`src/rtl/ctrl_pipe_hazard.sv`:
```
// ctrl_pipe_hazard: MIPS control decode, stage control pipeline, load-use stall, branch/jump flush and event counters
module ctrl_pipe_hazard #(
  parameter int OP_W  = 6,
  parameter int FN_W  = 6,
  parameter int RG_W  = 5,
  parameter int CNT_W = 16
) (
  input  logic             clk,
  input  logic             reset,
  input  logic [OP_W-1:0]  opcode,
  input  logic [FN_W-1:0]  funct,
  input  logic [RG_W-1:0]  rs,
  input  logic [RG_W-1:0]  rt,
  input  logic [RG_W-1:0]  rd,
  input  logic             zero_ex,
  output logic [1:0]       SEL_DIR,
  output logic             resetIF,
  output logic             pc_stall,
  output logic [4:0]       ctrl_EXE,
  output logic [2:0]       ctrl_MEM,
  output logic [1:0]       ctrl_WB,
  output logic [RG_W-1:0]  wb_dst,
  output logic             illegal,
  output logic [CNT_W-1:0] stall_cnt,
  output logic [CNT_W-1:0] flush_cnt
);
  localparam logic [OP_W-1:0] OP_R    = OP_W'('h00);
  localparam logic [OP_W-1:0] OP_J    = OP_W'('h02);
  localparam logic [OP_W-1:0] OP_BEQ  = OP_W'('h04);
  localparam logic [OP_W-1:0] OP_ADDI = OP_W'('h08);
  localparam logic [OP_W-1:0] OP_SLTI = OP_W'('h0A);
  localparam logic [OP_W-1:0] OP_LW   = OP_W'('h23);
  localparam logic [OP_W-1:0] OP_SW   = OP_W'('h2B);
  localparam logic [FN_W-1:0] FN_ADD  = FN_W'('h20);
  localparam logic [FN_W-1:0] FN_SUB  = FN_W'('h22);
  localparam logic [FN_W-1:0] FN_AND  = FN_W'('h24);
  localparam logic [FN_W-1:0] FN_OR   = FN_W'('h25);
  localparam logic [FN_W-1:0] FN_SLT  = FN_W'('h2A);
  logic [9:0]       w_bundle;
  logic             w_illegal;
  logic [RG_W-1:0]  w_dst;
  logic             w_reads_rt;
  logic             w_br;
  logic             w_jmp;
  logic             w_stall;
  logic             w_kill;
  logic [4:0]       r_ex_exe;
  logic [2:0]       r_ex_mem;
  logic [1:0]       r_ex_wb;
  logic [RG_W-1:0]  r_ex_dst;
  logic [RG_W-1:0]  r_ex_rt;
  logic [2:0]       r_mem_mem;
  logic [1:0]       r_mem_wb;
  logic [RG_W-1:0]  r_mem_dst;
  logic [1:0]       r_wb_wb;
  logic [RG_W-1:0]  r_wb_dst;
  logic [CNT_W-1:0] r_stall_cnt;
  logic [CNT_W-1:0] r_flush_cnt;
  // ID decode into {RegDst, ALUSrc, ALUOp[2:0], MemRead, MemWrite, Branch, RegWrite, MemToReg}
  always_comb begin
    w_bundle  = '0;
    w_illegal = 1'b0;
    case (opcode)
      OP_R:
        case (funct)
          FN_ADD:  w_bundle = 10'b10_000_000_10;
          FN_SUB:  w_bundle = 10'b10_001_000_10;
          FN_AND:  w_bundle = 10'b10_010_000_10;
          FN_OR:   w_bundle = 10'b10_011_000_10;
          FN_SLT:  w_bundle = 10'b10_100_000_10;
          default: w_illegal = 1'b1;
        endcase
      OP_ADDI: w_bundle = 10'b01_000_000_10;
      OP_SLTI: w_bundle = 10'b01_100_000_10;
      OP_LW:   w_bundle = 10'b01_000_100_11;
      OP_SW:   w_bundle = 10'b01_000_010_00;
      OP_BEQ:  w_bundle = 10'b00_001_001_00;
      OP_J:    w_bundle = '0;
      default: w_illegal = 1'b1;
    endcase
  end
  assign w_dst      = w_illegal ? '0 : w_bundle[9] ? rd : rt;
  assign w_reads_rt = opcode == OP_R || opcode == OP_SW || opcode == OP_BEQ;
  assign w_br       = r_ex_mem[0] && zero_ex;
  assign w_jmp      = !w_br && opcode == OP_J;
  assign w_stall    = !w_br && !w_jmp && r_ex_mem[2] && r_ex_rt != '0 &&
                      (r_ex_rt == rs || (w_reads_rt && r_ex_rt == rt));
  assign w_kill     = w_br || w_jmp || w_stall;
  assign SEL_DIR    = reset ? 2'b00 : w_br ? 2'b01 : w_jmp ? 2'b10 : 2'b00;
  assign resetIF    = reset || w_br || w_jmp;
  assign pc_stall   = !reset && w_stall;
  assign illegal    = w_illegal;
  assign ctrl_EXE   = r_ex_exe;
  assign ctrl_MEM   = r_mem_mem;
  assign ctrl_WB    = r_wb_wb;
  assign wb_dst     = r_wb_dst;
  assign stall_cnt  = r_stall_cnt;
  assign flush_cnt  = r_flush_cnt;
  // stage registers: ID/EX takes the decode or a bubble, later stages always advance
  always_ff @(posedge clk) begin
    if (reset) begin
      r_ex_exe  <= '0;
      r_ex_mem  <= '0;
      r_ex_wb   <= '0;
      r_ex_dst  <= '0;
      r_ex_rt   <= '0;
      r_mem_mem <= '0;
      r_mem_wb  <= '0;
      r_mem_dst <= '0;
      r_wb_wb   <= '0;
      r_wb_dst  <= '0;
    end else begin
      {r_ex_exe, r_ex_mem, r_ex_wb} <= w_kill ? '0 : w_bundle;
      r_ex_dst  <= w_kill ? '0 : w_dst;
      r_ex_rt   <= w_kill ? '0 : rt;
      r_mem_mem <= r_ex_mem;
      r_mem_wb  <= r_ex_wb;
      r_mem_dst <= r_ex_dst;
      r_wb_wb   <= r_mem_wb;
      r_wb_dst  <= r_mem_dst;
    end
  end
  // saturating debug counters of stall and flush cycles
  always_ff @(posedge clk) begin
    if (reset) begin
      r_stall_cnt <= '0;
      r_flush_cnt <= '0;
    end else begin
      if (w_stall && !(&r_stall_cnt)) r_stall_cnt <= r_stall_cnt + CNT_W'(1);
      if ((w_br || w_jmp) && !(&r_flush_cnt)) r_flush_cnt <= r_flush_cnt + CNT_W'(1);
    end
  end
endmodule
```
`config.mk`:
```
export PLATFORM = ihp-sg13g2
export DESIGN_NAME = ctrl_pipe_hazard
export DESIGN_NICKNAME = d
export VERILOG_FILES = /design/src/rtl/ctrl_pipe_hazard.sv
export SDC_FILE = /design/constraint.sdc
export NUM_CORES = 1
export LEC_CHECK = 0
export BUFFER_PORTS_ARGS = -buffer_cell sg13g2_buf_2
export CAP_MARGIN = 40
export CELL_PAD_IN_SITES_DETAIL_PLACEMENT = 1
export CELL_PAD_IN_SITES_GLOBAL_PLACEMENT = 2
export CORE_UTILIZATION = 39
export CTS_BUF_LIST = sg13g2_buf_16
export DETAILED_ROUTE_END_ITERATION = 7
export GPL_ROUTABILITY_DRIVEN = 0
export GPL_TIMING_DRIVEN = 0
export PLACE_DENSITY_LB_ADDON = 0.1
export SLEW_MARGIN = 0
export SYNTH_ARGS = -nofsm -noshare
export SYNTH_HDL_FRONTEND = slang
export SYNTH_SLANG_ARGS = --single-unit
```
`constraint.sdc`:
```
create_clock -name clk -period 3.6 [get_ports clk]
set_input_delay 0.36 -clock clk [delete_from_list [all_inputs] [get_ports clk]]
set_output_delay 0.36 -clock clk [all_outputs]
set_load 0.01 [all_outputs]
```
==> impl_metrics.env, run 1 <==
export IMPL_outcome="finished, violations left"
export IMPL_violations="fanout limit"
export IMPL_final_critical_path_setup_slack_ns=1.52
export IMPL_avgViaCountPerCell=5.08
export IMPL_die_width_um=158
export IMPL_vdd_drop_max_mv=4.51
export IMPL_report_final_setup_viol=0
export IMPL_mostFrequentLayoutCell="sg13g2_buf_2"
export IMPL_antenna_cells=0
export IMPL_drive_above_1_share=0.213
export IMPL_grt_usage=0.0704
export IMPL_mappedNetlistArea_sq_um=5890
export IMPL_drtIter0Drc=108
export IMPL_hp_start="r_ex_dst[4]$_SDFF_PP0_"
export IMPL_tap_cell_count=0
export IMPL_timing_worst_slew_pin_value_ns=0.344
export IMPL_clock_fmax_mhz=480
export IMPL_finalMaxSlewViolations=0
export IMPL_worst_setup_path_start_kind="input port"
export IMPL_worstSkewPairLatency_ns=0.21
export IMPL_buffer_ports_inserted=78
export IMPL_grt_overflow_total=0
export IMPL_synthDistinctLibCells=34
export IMPL_holdBufCountCts=0
export IMPL_clock_tree_buffer_depth=2
export IMPL_core_rowCount=32
export IMPL_synth_ff_latch_count=67
export IMPL_fin_tns_setup_ns=0
export IMPL_synth_xor_area_share=0.0617
export IMPL_start_util=0.398
export IMPL_number_of_global_route_vias_before_repair=2911
export IMPL_fin_skew_ns=0.00640
export IMPL_cts_root_buf="sg13g2_buf_16"
export IMPL_final_util=0.540
export IMPL_post_cts_setup_buffers=0
export IMPL_fin_total_pwr_mw=2.05
export IMPL_die_height_um=158
export IMPL_routedWlPerCell_um=23.8
export IMPL_yosysWarnings=1
export IMPL_fanout_violations=1
export IMPL_cts_max_level=4
export IMPL_critical_path_class="in -> out"
export IMPL_non_filler_cells_final=512
export IMPL_worst_ep_arrival_time_ns=1.72
export IMPL_syn2layout_area_growth_pct=35.9
export IMPL_hold_class="reg -> reg"
export IMPL_largest_family_of_logic_cells_by_synthesized_area="simple AND/OR/NAND/NOR gates"
export IMPL_top_level_i_o_count=82
export IMPL_timing_final_hold_violations=0
export IMPL_yosys_mux_area_fraction=0.0154
export IMPL_most_common_layout_cells="sg13g2_buf_2, sg13g2_dfrbpq_1, sg13g2_tiehi, sg13g2_nor2_1, sg13g2_nor2b_1"
export IMPL_drt_antenna_violating_nets=0
export IMPL_path_clk_slew_ns=0.02
export IMPL_finalNetCount=531
export IMPL_unrepaired_setup_endpoints_after_global_routing="false"
export IMPL_compound_gate_fraction_of_synth_area=0.0721
export IMPL_syn_avg_cell_area_sq_um=18.1
export IMPL_routed_wl_mm=12.2
export IMPL_synth_simple_gate_area_share=0.253
export IMPL_r2r_start="r_ex_rt[2]$_SDFF_PP0_"
export IMPL_post_place_ws_ns=1.49
export IMPL_critPathLaunch="opcode[3]"
export IMPL_drt_drc_violations_left=0
export IMPL_placed_cells=482
export IMPL_critical_path_max_fanout=8
export IMPL_drt_pre_antenna_iters=4
export IMPL_end_kind="output port"
export IMPL_final_cycle_share=0.579
export IMPL_cellLeakagePower_nw=423
export IMPL_placeableCoreArea_sq_um=14800
export IMPL_grt_start_max_net_pins=17
export IMPL_clock_sink_count=67
export IMPL_cts_tree="done"
export IMPL_design_die_area_sq_um=24900
export IMPL_maxCapViolations=0
export IMPL_cts_resized=0
export IMPL_synth_yosys_seq_area_share=0.558
export IMPL_finalCriticalPeriod_ns=2.08
export IMPL_max_slew_margin=0.863
export IMPL_ys_dominant_reg_cell="sg13g2_dfrbpq_1"
export IMPL_worst_ep_required_time_ns=3.24
export IMPL_numCtsBuffers=17
export IMPL_grt_pass1_wl_mm=19.2
export IMPL_dp_hpwl_mm=9.50
export IMPL_syn_inst=326
export IMPL_power_density_nw_per_um2=256
export IMPL_vias=2603
export IMPL_grt_antenna_before_repair=0
cell usage after synthesis (all sizes together), types with 5 or more instances:
library cell	count	area [sq um]
a22oi	6	65.1
nand3	21	191
nor3	11	114
a21o	7	88.9
and3	5	63.5
buf	12	142
a21oi	20	187
xor2	18	261
xnor2	7	102
and2	16	145
nor2	40	298
nand2	9	65.3
and4	6	88.9
inv	13	70.8
mux2	5	90.7
nand4	10	109
dfrbpq	67	3280
nor4	5	54.4
o21ai	6	54.4
nor2b	27	245
worst paths after layout:
| kind | to | slack [ns] | cells after the start |
|---|---|---|---|
| worst max-delay path | pc_stall | 1.52 | 10 |
| worst min-delay path | r_mem_dst[4]$_SDFF_PP0_ | 0.25 | 1 |
| worst max register to register | stall_cnt[5]$_SDFFE_PP0P_ | 1.93 | 8 |
| worst min register to register | r_mem_dst[4]$_SDFF_PP0_ | 0.25 | 1 |
cell families after synthesis:
logic type,after synthesis
and+or+nand+nor,161
DFF,67
AOI/OAI and AO/OA,41
buffers and inverters,26
xor gates and xnor gates,25
muxes,5
other,1
critical path: stages:
cell and delay [ns]:
sg13g2_buf_8 0.05, sg13g2_buf_1 0.15, sg13g2_nor2b_1 0.15, sg13g2_a22oi_1 0.09
sg13g2_nand3b_1 0.19, sg13g2_a21oi_1 0.17, sg13g2_buf_2 0.13, sg13g2_buf_1 0.17
sg13g2_nor2b_1 0.15, sg13g2_buf_2 0.11
flip-flops by register name, indices dropped and copies added (netlist names):
signal and cells:
flush_cnt 16, stall_cnt 16, ctrl_EXE 5, r_ex_dst 5, r_ex_rt 5, r_mem_dst 5, wb_dst 5, ctrl_MEM 2
ctrl_WB 2, r_ex_mem 2, r_ex_wb 2, r_mem_wb 2
layout make-up:
type / instances / area, sq um
timing repair buffer: 90 / 795
sequential: 67 / 3280
buffer: 13 / 156
fill: 1001 / 6800
clock buffer: 17 / 771
inverter: 13 / 70.8
tie: 67 / 486
clock inverter: 13 / 70.8
multi-input combinational: 232 / 2370
power by group:
part           total, mW  switching, mW  internal (mW)
sequential          1.02        0.00259           1.02
combinational     0.0651         0.0382         0.0268
clock              0.965          0.274          0.691
total               2.05          0.315           1.73
per-stage QoR:
stage / hold WS [ns] / instance area (sq um)
2_1_floorplan: 0.246 / 6360
6_report: 0.252 / 8000
4_1_cts: 0.251 / 8000
3_5_place_dp: 0.250 / 7160
5_1_grt: 0.248 / 8000
3_3_place_gp: 0.248 / 7070
routing by layer:
layer	global-route usage	wire (um)
Metal2	0.178	6680
Metal3	0.111	5440
Metal4	0	49
Metal5	0	0
Note: power is estimated with default switching activity, not from simulation.
==> run 2, diff against run 1 <==
Settings changed: CORE_UTILIZATION 39 to 36.
Clock period 3.6 ns to 2.2 ns, I/O delays scaled along.
==> impl_metrics.env, run 2 (same netlist as run 1, synthesis figures left out) <==
export IMPL_clock_fmax_mhz=546
export IMPL_cts_max_level=4
export IMPL_fin_skew_ns=0.00455
export IMPL_final_util=0.504
export IMPL_buffer_ports_inserted=78
export IMPL_cts_tree="done"
export IMPL_finalMaxSlewViolations=0
export IMPL_critical_path_class="reg -> out"
export IMPL_path_clk_slew_ns=0.02
export IMPL_vdd_drop_max_mv=4.53
export IMPL_grt_pass1_wl_mm=19.0
export IMPL_drt_drc_violations_left=0
export IMPL_grt_start_max_net_pins=17
export IMPL_final_cycle_share=0.833
export IMPL_routedWlPerCell_um=24.2
export IMPL_top_level_i_o_count=82
export IMPL_fin_area_sq_um=8000
export IMPL_report_final_setup_viol=0
export IMPL_non_filler_cells_final=512
export IMPL_seq_area_sq_um=3280
export IMPL_outcome="finished, violations left"
export IMPL_worst_setup_path_start_kind="flop"
export IMPL_vias=2573
export IMPL_cellLeakagePower_nw=493
export IMPL_worstSkewPairLatency_ns=0.21
export IMPL_fin_total_pwr_mw=3.35
export IMPL_grt_antenna_before_repair=0
export IMPL_drt_antenna_violating_nets=0
export IMPL_post_cts_setup_buffers=0
export IMPL_die_width_um=163
export IMPL_drive_above_1_share=0.213
export IMPL_unrepaired_setup_endpoints_after_global_routing="false"
export IMPL_worst_hold_slack_ns=0.135
export IMPL_post_place_ws_ns=0.291
export IMPL_power_density_nw_per_um2=419
export IMPL_timing_final_hold_violations=0
export IMPL_tap_cell_count=0
export IMPL_finalNetCount=531
export IMPL_worst_ep_arrival_time_ns=1.61
export IMPL_routed_wl_mm=12.4
export IMPL_finalCriticalPeriod_ns=1.83
export IMPL_most_common_layout_cells="sg13g2_buf_2, sg13g2_dfrbpq_1, sg13g2_tiehi, sg13g2_nor2_1, sg13g2_nor2b_1"
export IMPL_numCtsBuffers=17
export IMPL_clock_sink_count=67
export IMPL_end_kind="output port"
export IMPL_holdBufCountCts=0
export IMPL_multi_input_gate_area_in_the_final_layout_sq_um=2370
export IMPL_cts_resized=0
export IMPL_hold_class="in -> reg"
export IMPL_syn2layout_area_growth_pct=35.9
export IMPL_fin_tns_setup_ns=0
export IMPL_fanout_violations=1
export IMPL_design_die_area_sq_um=26500
export IMPL_drtIter0Drc=113
export IMPL_antenna_cells=0
export IMPL_dp_hpwl_mm=9.77
export IMPL_max_slew_margin=0.869
export IMPL_grt_usage=0.0655
export IMPL_violations="fanout limit"
export IMPL_drt_pre_antenna_iters=4
export IMPL_critical_path_max_fanout=8
export IMPL_cts_root_buf="sg13g2_buf_16"
export IMPL_grt_overflow_total=0
export IMPL_avgViaCountPerCell=5.03
export IMPL_worst_ep_required_time_ns=1.98
export IMPL_mostFrequentLayoutCell="sg13g2_buf_2"
export IMPL_start_util=0.371
export IMPL_core_rowCount=33
export IMPL_maxCapViolations=0
export IMPL_clock_tree_buffer_depth=2
export IMPL_final_critical_path_setup_slack_ns=0.367
export IMPL_number_of_global_route_vias_before_repair=2776
export IMPL_die_height_um=163
export IMPL_dpl_cell_area_sq_um=7160
export IMPL_placeableCoreArea_sq_um=15900
export IMPL_placed_cells=482
export IMPL_timing_worst_slew_pin_value_ns=0.329
export IMPL_nFillCells=1076
run 2: cell counts in the layout (fill, tap and decap cells not counted):
No cell type changed its count.
run 2: cell type report:
| type | instances | share of cell area |
|---|---|---|
| Clock buffer | 17 | 0.0964 |
| Tie cell | 67 | 0.0608 |
| Clock inverter | 13 | 0.00884 |
| Multi-Input combinational cell | 232 | 0.296 |
| Timing Repair Buffer | 90 | 0.0993 |
| Sequential cell | 67 | 0.410 |
| Buffer | 13 | 0.0195 |
| Inverter | 13 | 0.00884 |
run 2: routing by layer:
metal / part of all wire / wire length (um) / vias up / global-route usage
Metal1: - / - / 1467 / -
Metal2: 0.57 / 7050 / 1099 / 0.170
Metal3: 0.43 / 5290 / 7 / 0.0999
Metal4: 0.0018 / 22 / 0 / 0
Metal5: 0 / 0 / - / 0
run 2: report_power, final:
group | switching [mW] | internal (mW) | total, mW
Combinational | 0.0631 | 0.0439 | 0.107
Sequential | 0.00415 | 1.66 | 1.67
Clock | 0.447 | 1.13 | 1.58
run 2: worst paths after layout:
check                                                  to  slack (ns)                     from  cells after the start
worst min register to register       wb_dst[1]$_SDFF_PP0_        0.25  r_mem_dst[1]$_SDFF_PP0_                      1
worst max-delay path                             pc_stall        0.37    r_ex_rt[2]$_SDFF_PP0_                      8
worst max register to register  stall_cnt[2]$_SDFFE_PP0P_        0.52    r_ex_rt[2]$_SDFF_PP0_                      8
worst min-delay path               r_ex_mem[1]$_SDFF_PP0_        0.13                opcode[2]                      2
run 2: critical path, cell delays in order (launching register included):
cell	delay [ns]
sg13g2_dfrbpq_1	0.20
sg13g2_xor2_1	0.12
sg13g2_nor3_1	0.15
sg13g2_nand3b_1	0.18
sg13g2_a21oi_1	0.18
sg13g2_buf_2	0.13
sg13g2_buf_1	0.17
sg13g2_nor2b_1	0.17
sg13g2_buf_2	0.11
==> run 3, diff against run 2 <==
Clock period 2.2 ns to 1.8 ns, I/O delays scaled along.
==> impl_metrics.env, run 3 (same netlist as run 1, synthesis figures left out) <==
export IMPL_routed_wl_mm=12.4
export IMPL_fin_total_pwr_mw=4.10
export IMPL_post_place_ws_ns=-0.0691
export IMPL_power_density_nw_per_um2=509
export IMPL_worst_ep_arrival_time_ns=1.45
export IMPL_die_height_um=163
export IMPL_max_slew_margin=0.888
export IMPL_syn2layout_area_growth_pct=36.9
export IMPL_placed_cells=482
export IMPL_drt_drc_violations_left=0
export IMPL_dp_hpwl_mm=9.77
export IMPL_grt_start_max_net_pins=17
export IMPL_cellLeakagePower_nw=490
export IMPL_multi_input_gate_area_in_the_final_layout_sq_um=2380
export IMPL_non_filler_cells_final=517
export IMPL_most_common_layout_cells="sg13g2_buf_2, sg13g2_dfrbpq_1, sg13g2_tiehi, sg13g2_nor2_1, sg13g2_nor2b_1"
export IMPL_finalNetCount=536
export IMPL_drt_pre_antenna_iters=4
export IMPL_placeableCoreArea_sq_um=15900
export IMPL_grt_pass1_wl_mm=19.0
export IMPL_buffer_ports_inserted=78
export IMPL_finalCriticalPeriod_ns=1.63
export IMPL_grt_antenna_before_repair=0
export IMPL_antenna_cells=0
export IMPL_worst_ep_required_time_ns=1.62
export IMPL_maxCapViolations=0
export IMPL_timing_worst_slew_pin_value_ns=0.280
export IMPL_vdd_drop_max_mv=5.53
export IMPL_numCtsBuffers=17
export IMPL_clock_sink_count=67
export IMPL_final_critical_path_setup_slack_ns=0.170
export IMPL_hold_class="in -> reg"
export IMPL_grt_overflow_total=0
export IMPL_avgViaCountPerCell=5.03
export IMPL_cts_max_level=4
export IMPL_worst_setup_path_start_kind="flop"
export IMPL_timing_final_hold_violations=0
export IMPL_outcome="finished, violations left"
export IMPL_final_util=0.508
export IMPL_cts_root_buf="sg13g2_buf_16"
export IMPL_drt_antenna_violating_nets=0
export IMPL_dpl_cell_area_sq_um=7160
export IMPL_routedWlPerCell_um=24.0
export IMPL_grt_usage=0.0657
export IMPL_design_die_area_sq_um=26500
export IMPL_fanout_violations=1
export IMPL_finalMaxSlewViolations=0
export IMPL_nFillCells=1077
export IMPL_drtIter0Drc=101
export IMPL_fin_tns_setup_ns=0
export IMPL_critical_path_class="reg -> out"
export IMPL_end_kind="output port"
export IMPL_worst_hold_slack_ns=0.0947
export IMPL_cts_tree="done"
export IMPL_clock_fmax_mhz=613
export IMPL_final_cycle_share=0.906
export IMPL_worstSkewPairLatency_ns=0.21
export IMPL_vias=2599
export IMPL_violations="fanout limit"
export IMPL_seq_area_sq_um=3280
export IMPL_drive_above_1_share=0.221
export IMPL_fin_skew_ns=0.00457
export IMPL_top_level_i_o_count=82
export IMPL_die_width_um=163
export IMPL_path_clk_slew_ns=0.02
export IMPL_report_final_setup_viol=0
export IMPL_number_of_global_route_vias_before_repair=2786
export IMPL_start_util=0.371
export IMPL_fin_area_sq_um=8060
export IMPL_clock_tree_buffer_depth=2
export IMPL_critical_path_max_fanout=8
export IMPL_tap_cell_count=0
export IMPL_core_rowCount=33
export IMPL_mostFrequentLayoutCell="sg13g2_buf_2"
-- run 3: cell types whose count changed in the layout (fill, tap and decap cells not counted), sizes merged --
cell and delta:
buf +5
-- run 3: power by group --
part / switching (mW) / internal, mW
combinational: 0.0783 / 0.0545
clock: 0.546 / 1.38
sequential: 0.00506 / 2.03
total: 0.630 / 3.47
-- run 3: repair_timing --
action	4_1_cts	5_1_grt
gates resized for setup	1	2
setup buffers	2	3
cloned	0	0
hold buffers	0	0
pin swaps	2	3
endpoints found under the setup margin	1	5
-- run 3: per-layer routing --
| layer | part of all wire | vias up | routed length (um) | GRT usage |
|---|---|---|---|---|
| Metal1 | - | 1476 | - | - |
| Metal2 | 0.57 | 1112 | 7070 | 0.171 |
| Metal3 | 0.43 | 11 | 5320 | 0.100 |
| Metal4 | 0.0038 | 0 | 47 | 0 |
| Metal5 | 0 | - | 0 | 0 |
-- run 3: layout make-up --
| class | instances | area share |
|---|---|---|
| Inverter | 13 | 0.00878 |
| Sequential cell | 67 | 0.407 |
| Buffer | 13 | 0.0194 |
| Clock buffer | 17 | 0.0957 |
| Clock inverter | 13 | 0.00878 |
| Tie cell | 67 | 0.0604 |
| Timing Repair Buffer | 95 | 0.104 |
| Multi-Input combinational cell | 232 | 0.296 |
-- run 3: critical path, cell delays in order, from the launching register on --
cell and delay, ns:
sg13g2_dfrbpq_1 0.20, sg13g2_xor2_1 0.13, sg13g2_nor3_2 0.12, sg13g2_nand3b_1 0.16, sg13g2_a21oi_2 0.13, sg13g2_buf_2 0.11, sg13g2_buf_2 0.12, sg13g2_nor2b_1 0.15
sg13g2_buf_2 0.11
-- run 3: worst paths after layout --
| path | start | endpoint | slack, ns | cells past startpoint |
|---|---|---|---|---|
| setup / recovery | r_ex_rt[2]$_SDFF_PP0_ | pc_stall | 0.17 | 8 |
| hold / removal | opcode[2] | r_ex_mem[1]$_SDFF_PP0_ | 0.09 | 2 |
| setup reg to reg | r_ex_rt[1]$_SDFF_PP0_ | stall_cnt[2]$_SDFFE_PP0P_ | 0.20 | 11 |
| hold reg to reg | r_mem_dst[1]$_SDFF_PP0_ | wb_dst[1]$_SDFF_PP0_ | 0.25 | 1 |
